<file path="config.mk">
export PLATFORM = ihp-sg13g2
export DESIGN_NAME = approx_mult_pipe
export DESIGN_NICKNAME = d
export VERILOG_FILES = /design/src/rtl/approx_mult_pkg.sv /design/src/rtl/approx_mult_core.sv /design/src/rtl/approx_mult_pipe.sv
export SDC_FILE = /design/constraint.sdc
export NUM_CORES = 1
export LEC_CHECK = 0
export ABC_CLOCK_PERIOD_IN_PS = 6200
export BUFFER_PORTS_ARGS = -buffer_cell sg13g2_buf_2
export CAP_MARGIN = 20
export CORE_AREA = 20 20 162 165
export CTS_CLUSTER_SIZE = 6
export DETAILED_ROUTE_END_ITERATION = 12
export DIE_AREA = 0 0 182 185
export PLACE_DENSITY = 0.76
export SYNTH_ARGS = -nofsm -noshare
export SYNTH_HDL_FRONTEND = slang
export SYNTH_HIERARCHICAL = 1
export SYNTH_SLANG_ARGS = --single-unit
export TNS_END_PERCENT = 20
</file>
<file path="constraint.sdc">
create_clock -name clk -period 6.2 [get_ports clk]
set_input_delay 0.62 -clock clk [delete_from_list [all_inputs] [get_ports clk]]
set_output_delay 0.62 -clock clk [all_outputs]
set_load 0.02 [all_outputs]
</file>
<file path="src/rtl/approx_mult_pkg.sv">
// Shared definitions for the streaming approximate multiplier: legal parameter
// ranges, the stat counter type and the compensation-vector helper.
package approx_mult_pkg;

    localparam int unsigned MIN_W  = 2;
    localparam int unsigned MAX_W  = 32;
    localparam int unsigned MIN_L  = 1;
    localparam int unsigned MAX_PW = 2 * MAX_W;
    localparam int unsigned XI_W   = $clog2(MAX_W);
    localparam int unsigned PI_W   = $clog2(MAX_PW);
    localparam int unsigned STAT_W = 32;

    typedef logic [STAT_W-1:0] stat_cnt_t;

    function automatic bit cfg_legal(input int w, input int l);
        return (w >= int'(MIN_W)) && (w <= int'(MAX_W)) &&
               (l >= int'(MIN_L)) && (l <= w - 1);
    endfunction

    // comp[c] = OR of x[i] & y[j] over the dropped rows i < l, restricted to
    // columns c = i + j in w-1 .. w+l-2; every other bit stays zero.
    function automatic logic [MAX_PW-1:0] approx_comp(
        input logic [MAX_W-1:0] x,
        input logic [MAX_W-1:0] y,
        input int               w,
        input int               l
    );
        logic [MAX_PW-1:0] comp;
        comp = '0;
        for (int i = 0; i < int'(MAX_W); i++) begin
            for (int j = 0; j < int'(MAX_W); j++) begin
                if (i < l && j < w && (i + j) >= (w - 1) && (i + j) <= (w + l - 2)) begin
                    comp[PI_W'(i + j)] = comp[PI_W'(i + j)] | (x[XI_W'(i)] & y[XI_W'(j)]);
                end
            end
        end
        return comp;
    endfunction

endpackage

</file>
<file path="src/rtl/approx_mult_core.sv">
// Combinational partial products for one beat: the kept high rows, the
// compensation vector that stands in for the dropped rows, and the exact low-row sum.
module approx_mult_core
    import approx_mult_pkg::*;
#(
    parameter int unsigned W = 8,
    parameter int unsigned L = 2
) (
    input  logic [W-1:0]   x,
    input  logic [W-1:0]   y,
    output logic [2*W-1:0] hi_prod,
    output logic [2*W-1:0] comp,
    output logic [2*W-1:0] low_sum
);

    localparam int unsigned PW = 2 * W;

    logic [PW-1:0] y_ext;
    logic [PW-1:0] x_hi_ext;
    logic [PW-1:0] x_lo_ext;

    always_comb begin
        y_ext    = PW'(y);
        x_hi_ext = PW'(x[W-1:L]);
        x_lo_ext = PW'(x[L-1:0]);
        // hi_prod is left unshifted; the << L happens in the final add stage.
        hi_prod  = y_ext * x_hi_ext;
        low_sum  = y_ext * x_lo_ext;
        comp     = PW'(approx_comp(MAX_W'(x), MAX_W'(y), int'(W), int'(L)));
    end

endmodule

</file>
<file path="src/rtl/approx_mult_pipe.sv">
// Two-stage valid/ready approximate multiplier with per-beat exact/approx mode.
// Optional error statistics (err_cnt, err_max) are built when APPROX_ERR_STAT_EN is defined.
module approx_mult_pipe
    import approx_mult_pkg::*;
#(
    parameter int unsigned W = 8,
    parameter int unsigned L = 2
) (
    input  logic           clk,
    input  logic           rst_n,
    input  logic           in_valid,
    output logic           in_ready,
    input  logic [W-1:0]   in_x,
    input  logic [W-1:0]   in_y,
    input  logic           in_exact,
    output logic           out_valid,
    input  logic           out_ready,
`ifdef APPROX_ERR_STAT_EN
    output logic [2*W-1:0] out_z,
    output stat_cnt_t      err_cnt,
    output logic [2*W-1:0] err_max
`else
    output logic [2*W-1:0] out_z
`endif
);

    localparam int unsigned PW = 2 * W;

    if (!cfg_legal(int'(W), int'(L))) begin : g_bad_cfg
        $error("approx_mult_pipe: W must be 2..32 and L must be 1..W-1");
    end

    logic [PW-1:0] core_hi;
    logic [PW-1:0] core_comp;
    logic [PW-1:0] core_low;

    approx_mult_core #(.W(W), .L(L)) u_core (
        .x       (in_x),
        .y       (in_y),
        .hi_prod (core_hi),
        .comp    (core_comp),
        .low_sum (core_low)
    );

    logic          s1_valid_q, s1_valid_d;
    logic          s1_exact_q, s1_exact_d;
    logic [PW-1:0] s1_hi_q,    s1_hi_d;
    logic [PW-1:0] s1_comp_q,  s1_comp_d;
    logic [PW-1:0] s1_low_q,   s1_low_d;
    logic          out_valid_q, out_valid_d;
    logic [PW-1:0] out_z_q,    out_z_d;

    logic          s2_load;
    logic          s1_load;
    logic          accept;
    logic [PW-1:0] hi_sh;
    logic [PW-1:0] approx_z;
    logic [PW-1:0] exact_z;

    always_comb begin
        s2_load  = !out_valid_q || out_ready;
        s1_load  = !s1_valid_q || s2_load;
        accept   = in_valid && s1_load;

        hi_sh    = s1_hi_q << L;
        approx_z = hi_sh + s1_comp_q;
        exact_z  = hi_sh + s1_low_q;

        s1_valid_d = s1_valid_q;
        s1_exact_d = s1_exact_q;
        s1_hi_d    = s1_hi_q;
        s1_comp_d  = s1_comp_q;
        s1_low_d   = s1_low_q;
        if (s1_load) begin
            s1_valid_d = accept;
        end
        if (accept) begin
            s1_exact_d = in_exact;
            s1_hi_d    = core_hi;
            s1_comp_d  = core_comp;
            s1_low_d   = core_low;
        end

        out_valid_d = out_valid_q;
        out_z_d     = out_z_q;
        if (s2_load) begin
            out_valid_d = s1_valid_q;
            if (s1_valid_q) begin
                out_z_d = s1_exact_q ? exact_z : approx_z;
            end
        end
    end

    always_ff @(posedge clk or negedge rst_n) begin
        if (!rst_n) begin
            s1_valid_q  <= 1'b0;
            s1_exact_q  <= 1'b0;
            s1_hi_q     <= '0;
            s1_comp_q   <= '0;
            s1_low_q    <= '0;
            out_valid_q <= 1'b0;
            out_z_q     <= '0;
        end else begin
            s1_valid_q  <= s1_valid_d;
            s1_exact_q  <= s1_exact_d;
            s1_hi_q     <= s1_hi_d;
            s1_comp_q   <= s1_comp_d;
            s1_low_q    <= s1_low_d;
            out_valid_q <= out_valid_d;
            out_z_q     <= out_z_d;
        end
    end

    assign in_ready  = s1_load;
    assign out_valid = out_valid_q;
    assign out_z     = out_z_q;

`ifdef APPROX_ERR_STAT_EN
    logic          s2_exact_q, s2_exact_d;
    logic [PW-1:0] s2_err_q,   s2_err_d;
    stat_cnt_t     err_cnt_q,  err_cnt_d;
    logic [PW-1:0] err_max_q,  err_max_d;

    // The error of the beat sitting in S2 is captured with it, so the stats
    // only move on the emit handshake and stay frozen under back-pressure.
    always_comb begin
        s2_exact_d = s2_exact_q;
        s2_err_d   = s2_err_q;
        if (s2_load && s1_valid_q) begin
            s2_exact_d = s1_exact_q;
            s2_err_d   = exact_z - approx_z;
        end

        err_cnt_d = err_cnt_q;
        err_max_d = err_max_q;
        if (out_valid_q && out_ready && !s2_exact_q) begin
            if (s2_err_q != '0 && err_cnt_q != '1) begin
                err_cnt_d = err_cnt_q + stat_cnt_t'(1);
            end
            if (s2_err_q > err_max_q) begin
                err_max_d = s2_err_q;
            end
        end
    end

    always_ff @(posedge clk or negedge rst_n) begin
        if (!rst_n) begin
            s2_exact_q <= 1'b0;
            s2_err_q   <= '0;
            err_cnt_q  <= '0;
            err_max_q  <= '0;
        end else begin
            s2_exact_q <= s2_exact_d;
            s2_err_q   <= s2_err_d;
            err_cnt_q  <= err_cnt_d;
            err_max_q  <= err_max_d;
        end
    end

    assign err_cnt = err_cnt_q;
    assign err_max = err_max_q;
`endif

endmodule

</file>
# Yosys cells after proc, flatten, opt, wreduce, memory -nomap -nowiden
# Index checks and enable logic that the tools add are counted.
totals:
  input_bits: 21
  reg_bits: 45
  out_inout_bits: 18
  word_cells: 22
op_classes:
  addsub: 2
  reduce_logical: 6
  bitwise_logic: 4
  mul: 2
  n_mux: 1
ops:
  columns: ["cell", "n"]
  rows:
  - ["16-bit by 10-bit adder with 16-bit output", 1]
  - ["16-bit by 9-bit adder with 16-bit output", 1]
  - ["16-bit two-way mux", 1]
  - ["8-bit by 6-bit multiplier with 14-bit output", 1]
  - ["8-bit by 2-bit multiplier with 10-bit output", 1]
  - ["1-bit bitwise AND", 3]
  - ["1-bit logical NOT", 2]
  - ["1-bit logical OR", 2]
  - ["2-bit AND reduction", 1]
  - ["1-bit logical AND", 1]
  - ["1-bit OR", 1]

# Logic depth before layout (Yosys ltp)
# Gate-level depths: netlist (run 1).
logic_depth:
  word_depth: 4
  depth_mapped: 15
  mapped_depth_nobuf: 12

# Cells and area by module
# The synthesis (run 1) kept the hierarchy.
by_module_without_submodules:
  columns: ["mod", "area_each_um2", "instances", "cells_per_inst", "seq_area_each_um2"]
  rows:
  - ["approx_mult_pipe", 5882.0, 1, 286, 3184.3]
  - ["approx_mult_core", 4972.7, 1, 498, 0.0]

# Least setup slack after synthesis (run 1)
# No wires, ideal clock.
synth_timing:
  path_kind: "input to register"
  from: "input in_y[2]"
  to: "register s1_hi_q[10]"
  setup_slack_ns: 3.574
  setup_time_ns: 0.118
  n_path_buf: 2
  arrival_time_ns: 2.508
  stages: 14
  t_required_ns: 6.082
  path_cell_list: "buf_8 buf_8 nand2_1 o21ai_1 xor2_1 xnor2_1 xnor2_1 mux2_1 a22oi_1 and3_1 nand4_1 a221oi_1 xnor2_1 mux2_1"
synth_between:
  elab_chain_len: 1
synth_lines:
  columns: ["item", "line", "rtl"]
  rows:
  - ["start, declared", "approx_mult_pipe.sv:14", "input logic [W-1:0] in_y,"]
  - ["8-bit by 6-bit multiplier with 14-bit output", "approx_mult_core.sv:27", "hi_prod = y_ext * x_hi_ext;"]
  - ["net core_hi[10]", "approx_mult_pipe.sv:33", "logic [PW-1:0] core_hi;"]
  - ["end signal, assigned", "approx_mult_pipe.sv:106", "s1_hi_q <= s1_hi_d;"]
  - ["end, declared", "approx_mult_pipe.sv:47", "logic [PW-1:0] s1_hi_q, s1_hi_d;"]
# The timed path passes the listed nets, and every way through them passes these cells.
# A chain may end at the register's enable or synchronous reset.

# Final worst setup path (run 1)
layout_timing:
  from: "input in_y[4]"
  to: "register s1_hi_q[11]"
# The elaborated chain is that of the path after synthesis.

==> results of run 1 <==
## critical path, delay by kind of cell
kind                      cells  cell delay, ps
AOI/OAI and AO/OA             3             590
xor gates and xnor gates      5             850
buffers and inverters         3             400
muxes                         2             310
and+or+nand+nor               2             320
## power groups by stage
stage	registers, mW	clock network [mW]	logic (mW)
2_1_floorplan	0.786	0	0.470
3_3_place_gp	0.773	0	0.599
3_5_place_dp	0.779	0	0.622
4_1_cts	0.776	0.555	0.626
5_1_grt	0.785	0.573	0.691
6_report	0.773	0.548	0.626
## worst paths after layout
kind                            start           end  slack (ps)  depth (start not counted)
min                          out_z[8]      out_z[8]         280                          2
min in group asynchronous       rst_n   s1_low_q[2]         510                          1
min reg2reg                  out_z[8]      out_z[8]         280                          2
max                           in_y[4]   s1_hi_q[11]        3280                         15
max reg2reg                s1_exact_q     out_z[15]        4150                         11
max in group asynchronous       rst_n  s1_low_q[11]        4800                          5
## layout make-up
cell class,instances,area (um^2),area share (%)
multi-input cells,630,6840,57.7
flip-flops and latches,65,3180,26.9
repair buffers,95,758,6.40
clock buffers,17,749,6.32
tie cells,20,145,1.22
inverters,18,98.0,0.826
clock inverters,15,81.6,0.689
## metrics by stage
step	hold WS (ps)	area, um^2	total power, mW	cells	setup slack (ps)
finish	283	11900	1.95	860	3280
global route	299	11900	2.05	860	3110
CTS	286	11900	1.96	860	3320
detailed placement	278	11000	1.40	828	3020
global placement	270	11000	1.37	828	3190
floorplan	273	11000	1.26	801	3570
## cell usage in the layout, fill, tap and decap left out, drive strengths merged
cell,instances
nand2,120
and4,4
or2,20
inv,33
nor3,8
xnor2,66
dfrbpq,65
nor4,2
nand3,16
nor2,50
and3,4
tielo,20
nand3b,7
and2,26
nand2b,12
nand4,11
xor2,27
a21o,20
a22oi,22
or4,1
o21ai,76
mux2,67
buf,112
nor2b,16
a21oi,38
a221oi,14
or3,3
## state kept, by name (all words and copies together) (netlist names)
register / flops
s1_low_q: 16
s1_exact_q: 1
out_z: 16
s1_valid_q: 1
s1_hi_q: 14
out_valid: 1
s1_comp_q: 16
## routing by layer
metal,vias to the layer above,share of wire [%]
Metal1,2831,-
Metal3,173,41
Metal4,0,4.7
Metal2,2480,54
Metal5,-,0
==> metrics.md, run 1 <==
| Metric | Value |
|---|---|
| First-pass GRT wire length | 31900 um |
| Final Util | 59.9% |
| Fin nets | 868 |
| Mapped Cells | 782 |
| Metal4 wire len | 904 um |
| Largest net degree at the start of global routing | 17 |
| Reg clk slew, reported paths | about 30 ps |
| Worst-Margin Slew | 423 ps |
| DRT Metal2 WL | 10400 um |
| WP data required | 6370 ps |
| Hold_buf cts | 0 |
| Port Buffers | 38 |
| Net Sw Power | between 500 and 600 uW |
| GR Util All Layers | 7.83% |
| Final period utilization | a little under half |
| WL per Instance | 22.3 um |
| Layout cell share with drive strength beyond 1 | under 10% |
| Dpl hpwl | 15600 um |
| Crit Path Max Fanout | 8 |
| Status | finished, violations left |
| Starting Density | 54.7% |
| Clock Skew | 8.20 ps |
| Vias in the first global route | about 5300 |
| Post-CTS sizing | 0 |
| Max-fanout violation count | 1 |
| GRT busiest layer | Metal2 |
| TAP cells | 0 |
| Sw Share | between 20% and 30% |
| Metal3 WL | 7900 um |
| Clock share of power | approximately 28% |
| Worst rel slew slack | 83.1% |
| Failing checks | max-fanout violations |
| Syn Std Cell Area | 10800 um^2 |
| CP arrival | 3100 ps |
| TNS Setup | 0 ps |
| Mean Syn Cell Area | 13.9 um^2 |
| Most used cell, CP | xnor2_1 |
| Crit path time final | 2920 ps |
| ANT nets after route | 0 |
| CTS max path bufs | 2 |
| Crit Path Category | input pin to flip-flop |
| Routed WL | between 15000 and 20000 um |
| CTS sink cnt | 65 |
| Startpoint types | input pin |
| Slew Viols, Final | 0 |
| Final Hold Viols | 0 |
| Gpl congestion | 0.516 |
| Max Cap Viol | 0 |
| Vias after detailed routing | 5484 |
| Die H | between 150 and 200 um |
| Core area | 19800 um^2 |
| Area Overhead vs Synth | 9.37% |
| Via-per-instance ratio | 6.38 |
| Number of diodes | 0 |
| FILL cells | roughly 1100 |
| First DRT Iteration DRCs | 360 |
| Metal3 global-route usage | 11.1% |
| CP cell instances | buf_2, buf_1, buf_1, nand2_2, xor2_1, xnor2_1, xnor2_1, xor2_1, mux2_1, a221oi_1, o21ai_1, nand3_1, a221oi_1, xnor2_1, mux2_1 |
| Metal2 global-route usage | 21.2% |
| Postcts setup bufs | 0 |
| Leakage power | 564 nW |
| CP peak stage delay | 260 ps |
| Worst-Skew Late Latency | 300 ps |
| Die Wd | approximately 180 um |
| Initial antenna violation count | 0 |
| Top Ports | 39 |
| Maximum vdd ir drop | 3.15 mV |
| Die area | approximately 34000 um^2 |
| H-Tree Depth | 4 |
| CTS tree | built |
| Grt total ovfl | 0 |
| Internal power | 1.39 mW |
| Comb pwr share | 32.1% |
| Critical path's slowest cell | a221oi_1 |
| Sequential Power Share | between 30% and 40% |
| Critical Path End Type | flip-flop |
| Worst min-delay path class | flip-flop to flip-flop |
| Power per cell area | approximately 160 nW/um^2 |
| Post-route DRC | 0 |
| RSZ-0062 raised after global routing | false |
| DR pass1 iterations | 4 |
| CTS Buf Count | 17 |
| Synth warn | 4 |
| GR Util Metal4 | 0.407% |
| Finish-stage setup viols | 0 |
| Fmax | between 300 and 400 MHz |
| Clock Tree Root | buf_8 |
| Rows | 37 |
(Power assumes the default switching activity.)
==> run 2: changes to the inputs <==
--- a/config.mk
+++ b/config.mk
@@ -5,14 +5,15 @@
 export SDC_FILE = /design/constraint.sdc
 export NUM_CORES = 1
 export LEC_CHECK = 0
-export ABC_CLOCK_PERIOD_IN_PS = 6200
+export ABC_AREA = 1
+export ABC_CLOCK_PERIOD_IN_PS = 2400
 export BUFFER_PORTS_ARGS = -buffer_cell sg13g2_buf_2
 export CAP_MARGIN = 20
-export CORE_AREA = 20 20 162 165
+export CORE_AREA = 20 20 155 158
 export CTS_CLUSTER_SIZE = 6
 export DETAILED_ROUTE_END_ITERATION = 12
-export DIE_AREA = 0 0 182 185
-export PLACE_DENSITY = 0.76
+export DIE_AREA = 0 0 175 178
+export PLACE_DENSITY = 0.79
 export SYNTH_ARGS = -nofsm -noshare
 export SYNTH_HDL_FRONTEND = slang
 export SYNTH_HIERARCHICAL = 1
==> constraint.sdc (replaced) <==
create_clock -name clk -period 2.4 [get_ports clk]
set_input_delay 0.24 -clock clk [delete_from_list [all_inputs] [get_ports clk]]
set_output_delay 0.24 -clock clk [all_outputs]
set_load 0.02 [all_outputs]
==> run 2 against run 1 <==
The flow still finishes with violations (max-fanout violations). Die area down 7.5%. Hold slack worse by 190 ps. Non-clock buffer count decreased by 34. Utilization is 2.5 points lower. Register-to-register slack worse by 3700 ps. Cell count is 10% lower. Largest power group unchanged. Combinational power grew 130%. Cell area down 14%. Flip-flop and latch count stayed put. Synthesized area shrank 9.7%. Via count shrank 21%. Setup slack worse by 2800 ps. Highest routed layer unchanged.
==> metrics.md, run 2 <==
| Metric | Value |
|---|---|
| Status | finished, violations left |
| Failing checks | max-fanout violations |
| Dpl hpwl | 12400 um |
| Initial antenna violation count | 0 |
| Synth warn | 4 |
| Reg2reg setup slack | 440 ps |
| CTS tree | built |
| Layout cell share with drive strength beyond 1 | about 19% |
| Post-CTS sizing | 0 |
| Starting Density | a little under three fifths |
| Crit Path Category | flip-flop to flip-flop |
| Finish-stage setup viols | 0 |
| Post-layout power | ~4.2 mW |
| Hold Path Sink | s1_exact_q |
| Most used cell, CP | nand2_2 |
| Hold Path Origin | in_exact |
| Die H | 178 um |
| Vias after detailed routing | 4327 |
| Vias in the first global route | between 4000 and 5000 |
| Crit Path Max Fanout | 7 |
| DRT Metal2 WL | 8580 um |
| Final period utilization | between 80% and 90% |
| Crit path time final | 1960 ps |
| Worst min-delay path class | input pin to flip-flop |
| Die Wd | 175 um |
| RSZ-0062 raised after global routing | false |
| Via-per-instance ratio | between 5 and 6 |
| Worst-Margin Slew | 239 ps |
| CTS sink cnt | 65 |
| Mean Syn Cell Area | ~14 um^2 |
| GR Util All Layers | 6.81% |
| Slew Viols, Final | 0 |
| Postcts setup bufs | 0 |
| Grt total ovfl | 0 |
| Die area | 31200 um^2 |
| First DRT Iteration DRCs | 286 |
| Maximum vdd ir drop | 7.47 mV |
| Fmax | approximately 510 MHz |
| DR pass1 iterations | 4 |
| Hold_buf cts | 0 |
| CP arrival | roughly 2200 ps |
| Placed Area | a little under 10000 um^2 |
| Core area | approximately 18000 um^2 |
| Top Ports | 39 |
| Critical Path End Type | flip-flop |
| Area Overhead vs Synth | 4.25% |
| Commonest non-fill, non-tap cell in the layout | nand2_1 |
| Fin nets | 780 |
| H-Tree Depth | 4 |
| Post-route DRC | 0 |
| Mapped Cells | 707 |
| Worst rel slew slack | about nine tenths |
| Metal3 WL | 6250 um |
| Metal4 wire len | between 300 and 400 um |
| ANT nets after route | 0 |
| Startpoint types | flip-flop |
| Crit Reg-Reg Endpoint | out_z[14] |
| Leakage power | 534 nW |
| Routed WL | 15200 um |
| Power per cell area | 414 nW/um^2 |
| WP data required | 2620 ps |
| CTS Buf Count | 17 |
| Final Util | 57.4% |
| Rows | 35 |
| First-pass GRT wire length | between 20000 and 30000 um |
| CTS max path bufs | 2 |
| Max Cap Viol | 0 |
| Largest net degree at the start of global routing | 17 |
| TAP cells | 0 |
| WL per Instance | 19.7 um |
| TNS Setup | 0 ps |
| Critical path's slowest cell | dfrbpq_1 |
| DR top layer | Metal4 |
| Most frequent cells in the layout | nand2_1 (131), inv_1 (80), nand2_2 (66) |
| Worst R2R Start | s1_exact_q |
| Gpl congestion | 0.476 |
| CP cell instances | nand2_1, nand2_2, nand2_2, o21ai_1, nand2_1, nand2_2, nand2_2, nand2_2, nand2_2, nand2_2, nand2_2, nand2_2, nand2_2, nand3_1, nand3_1, nand3_1, nand3b_1, nand2_2, nand2_2, nand2b_2, nand3_1, nand2_1 |
| Reg2Reg Depth | 22 |
| Reg clk slew, reported paths | 30 ps |
| Syn Std Cell Area | 9790 um^2 |
| Port Buffers | 38 |
| Clock Skew | between 7 and 8 ps |
| Max-fanout violation count | 1 |
| Final Hold Viols | 0 |
| Clock Tree Root | buf_4 |
| Hold depth | 3 |
| Worst-Skew Late Latency | about 330 ps |
| CP peak stage delay | 320 ps |
| Number of diodes | 0 |
| Finished layout cell area | roughly 10000 um^2 |
-- run 2: metal layers --
layer   up-vias  GRT usage, %
Metal2     1885          18.3
Metal1     2353             -
Metal5        -             0
Metal3       89          9.90
Metal4        0         0.162
-- run 2: layout make-up --
type	instances	area (um^2)
clock buffer	17	392
clock inverter	15	81.6
fill	975	7580
inverter	74	434
multi-input combinational	520	5450
sequential	65	3180
tie	20	145
timing repair buffer	61	515
-- run 2: worst max path at each step --
| stage | start | end | slack, ps | cells past startpoint |
|---|---|---|---|---|
| finish | s1_exact_q | out_z[14] | 440 | 22 |
| global route | s1_exact_q | out_z[15] | 190 | 24 |
| CTS | s1_exact_q | out_z[14] | 450 | 22 |
| detailed placement | in_y[4] | s1_hi_q[13] | 290 | 18 |
| global placement | in_x[7] | s1_hi_q[11] | 390 | 19 |
| floorplan | in_x[7] | s1_hi_q[12] | 580 | 21 |
-- run 2: metrics by stage --
step	std cells	hold slack (ps)	setup WS [ps]
floorplan	726	273	577
global placement	740	279	391
detailed placement	740	287	288
CTS	772	83.6	446
global route	772	79.9	192
finish	772	89.7	443
-- run 2: critical path: cells and delay by family (launching register included) --
kind / cells / cell delay, ps
AND/OR/NAND/NOR: 21 / 1370
flip-flops: 1 / 320
AO/OA/AOI/OAI: 1 / 150
-- run 2: where the power goes --
part	total [mW]	internal [mW]	switching, mW
Sequential	1.97	1.85	0.120
Combinational	1.41	0.621	0.793
Clock	0.839	0.521	0.318
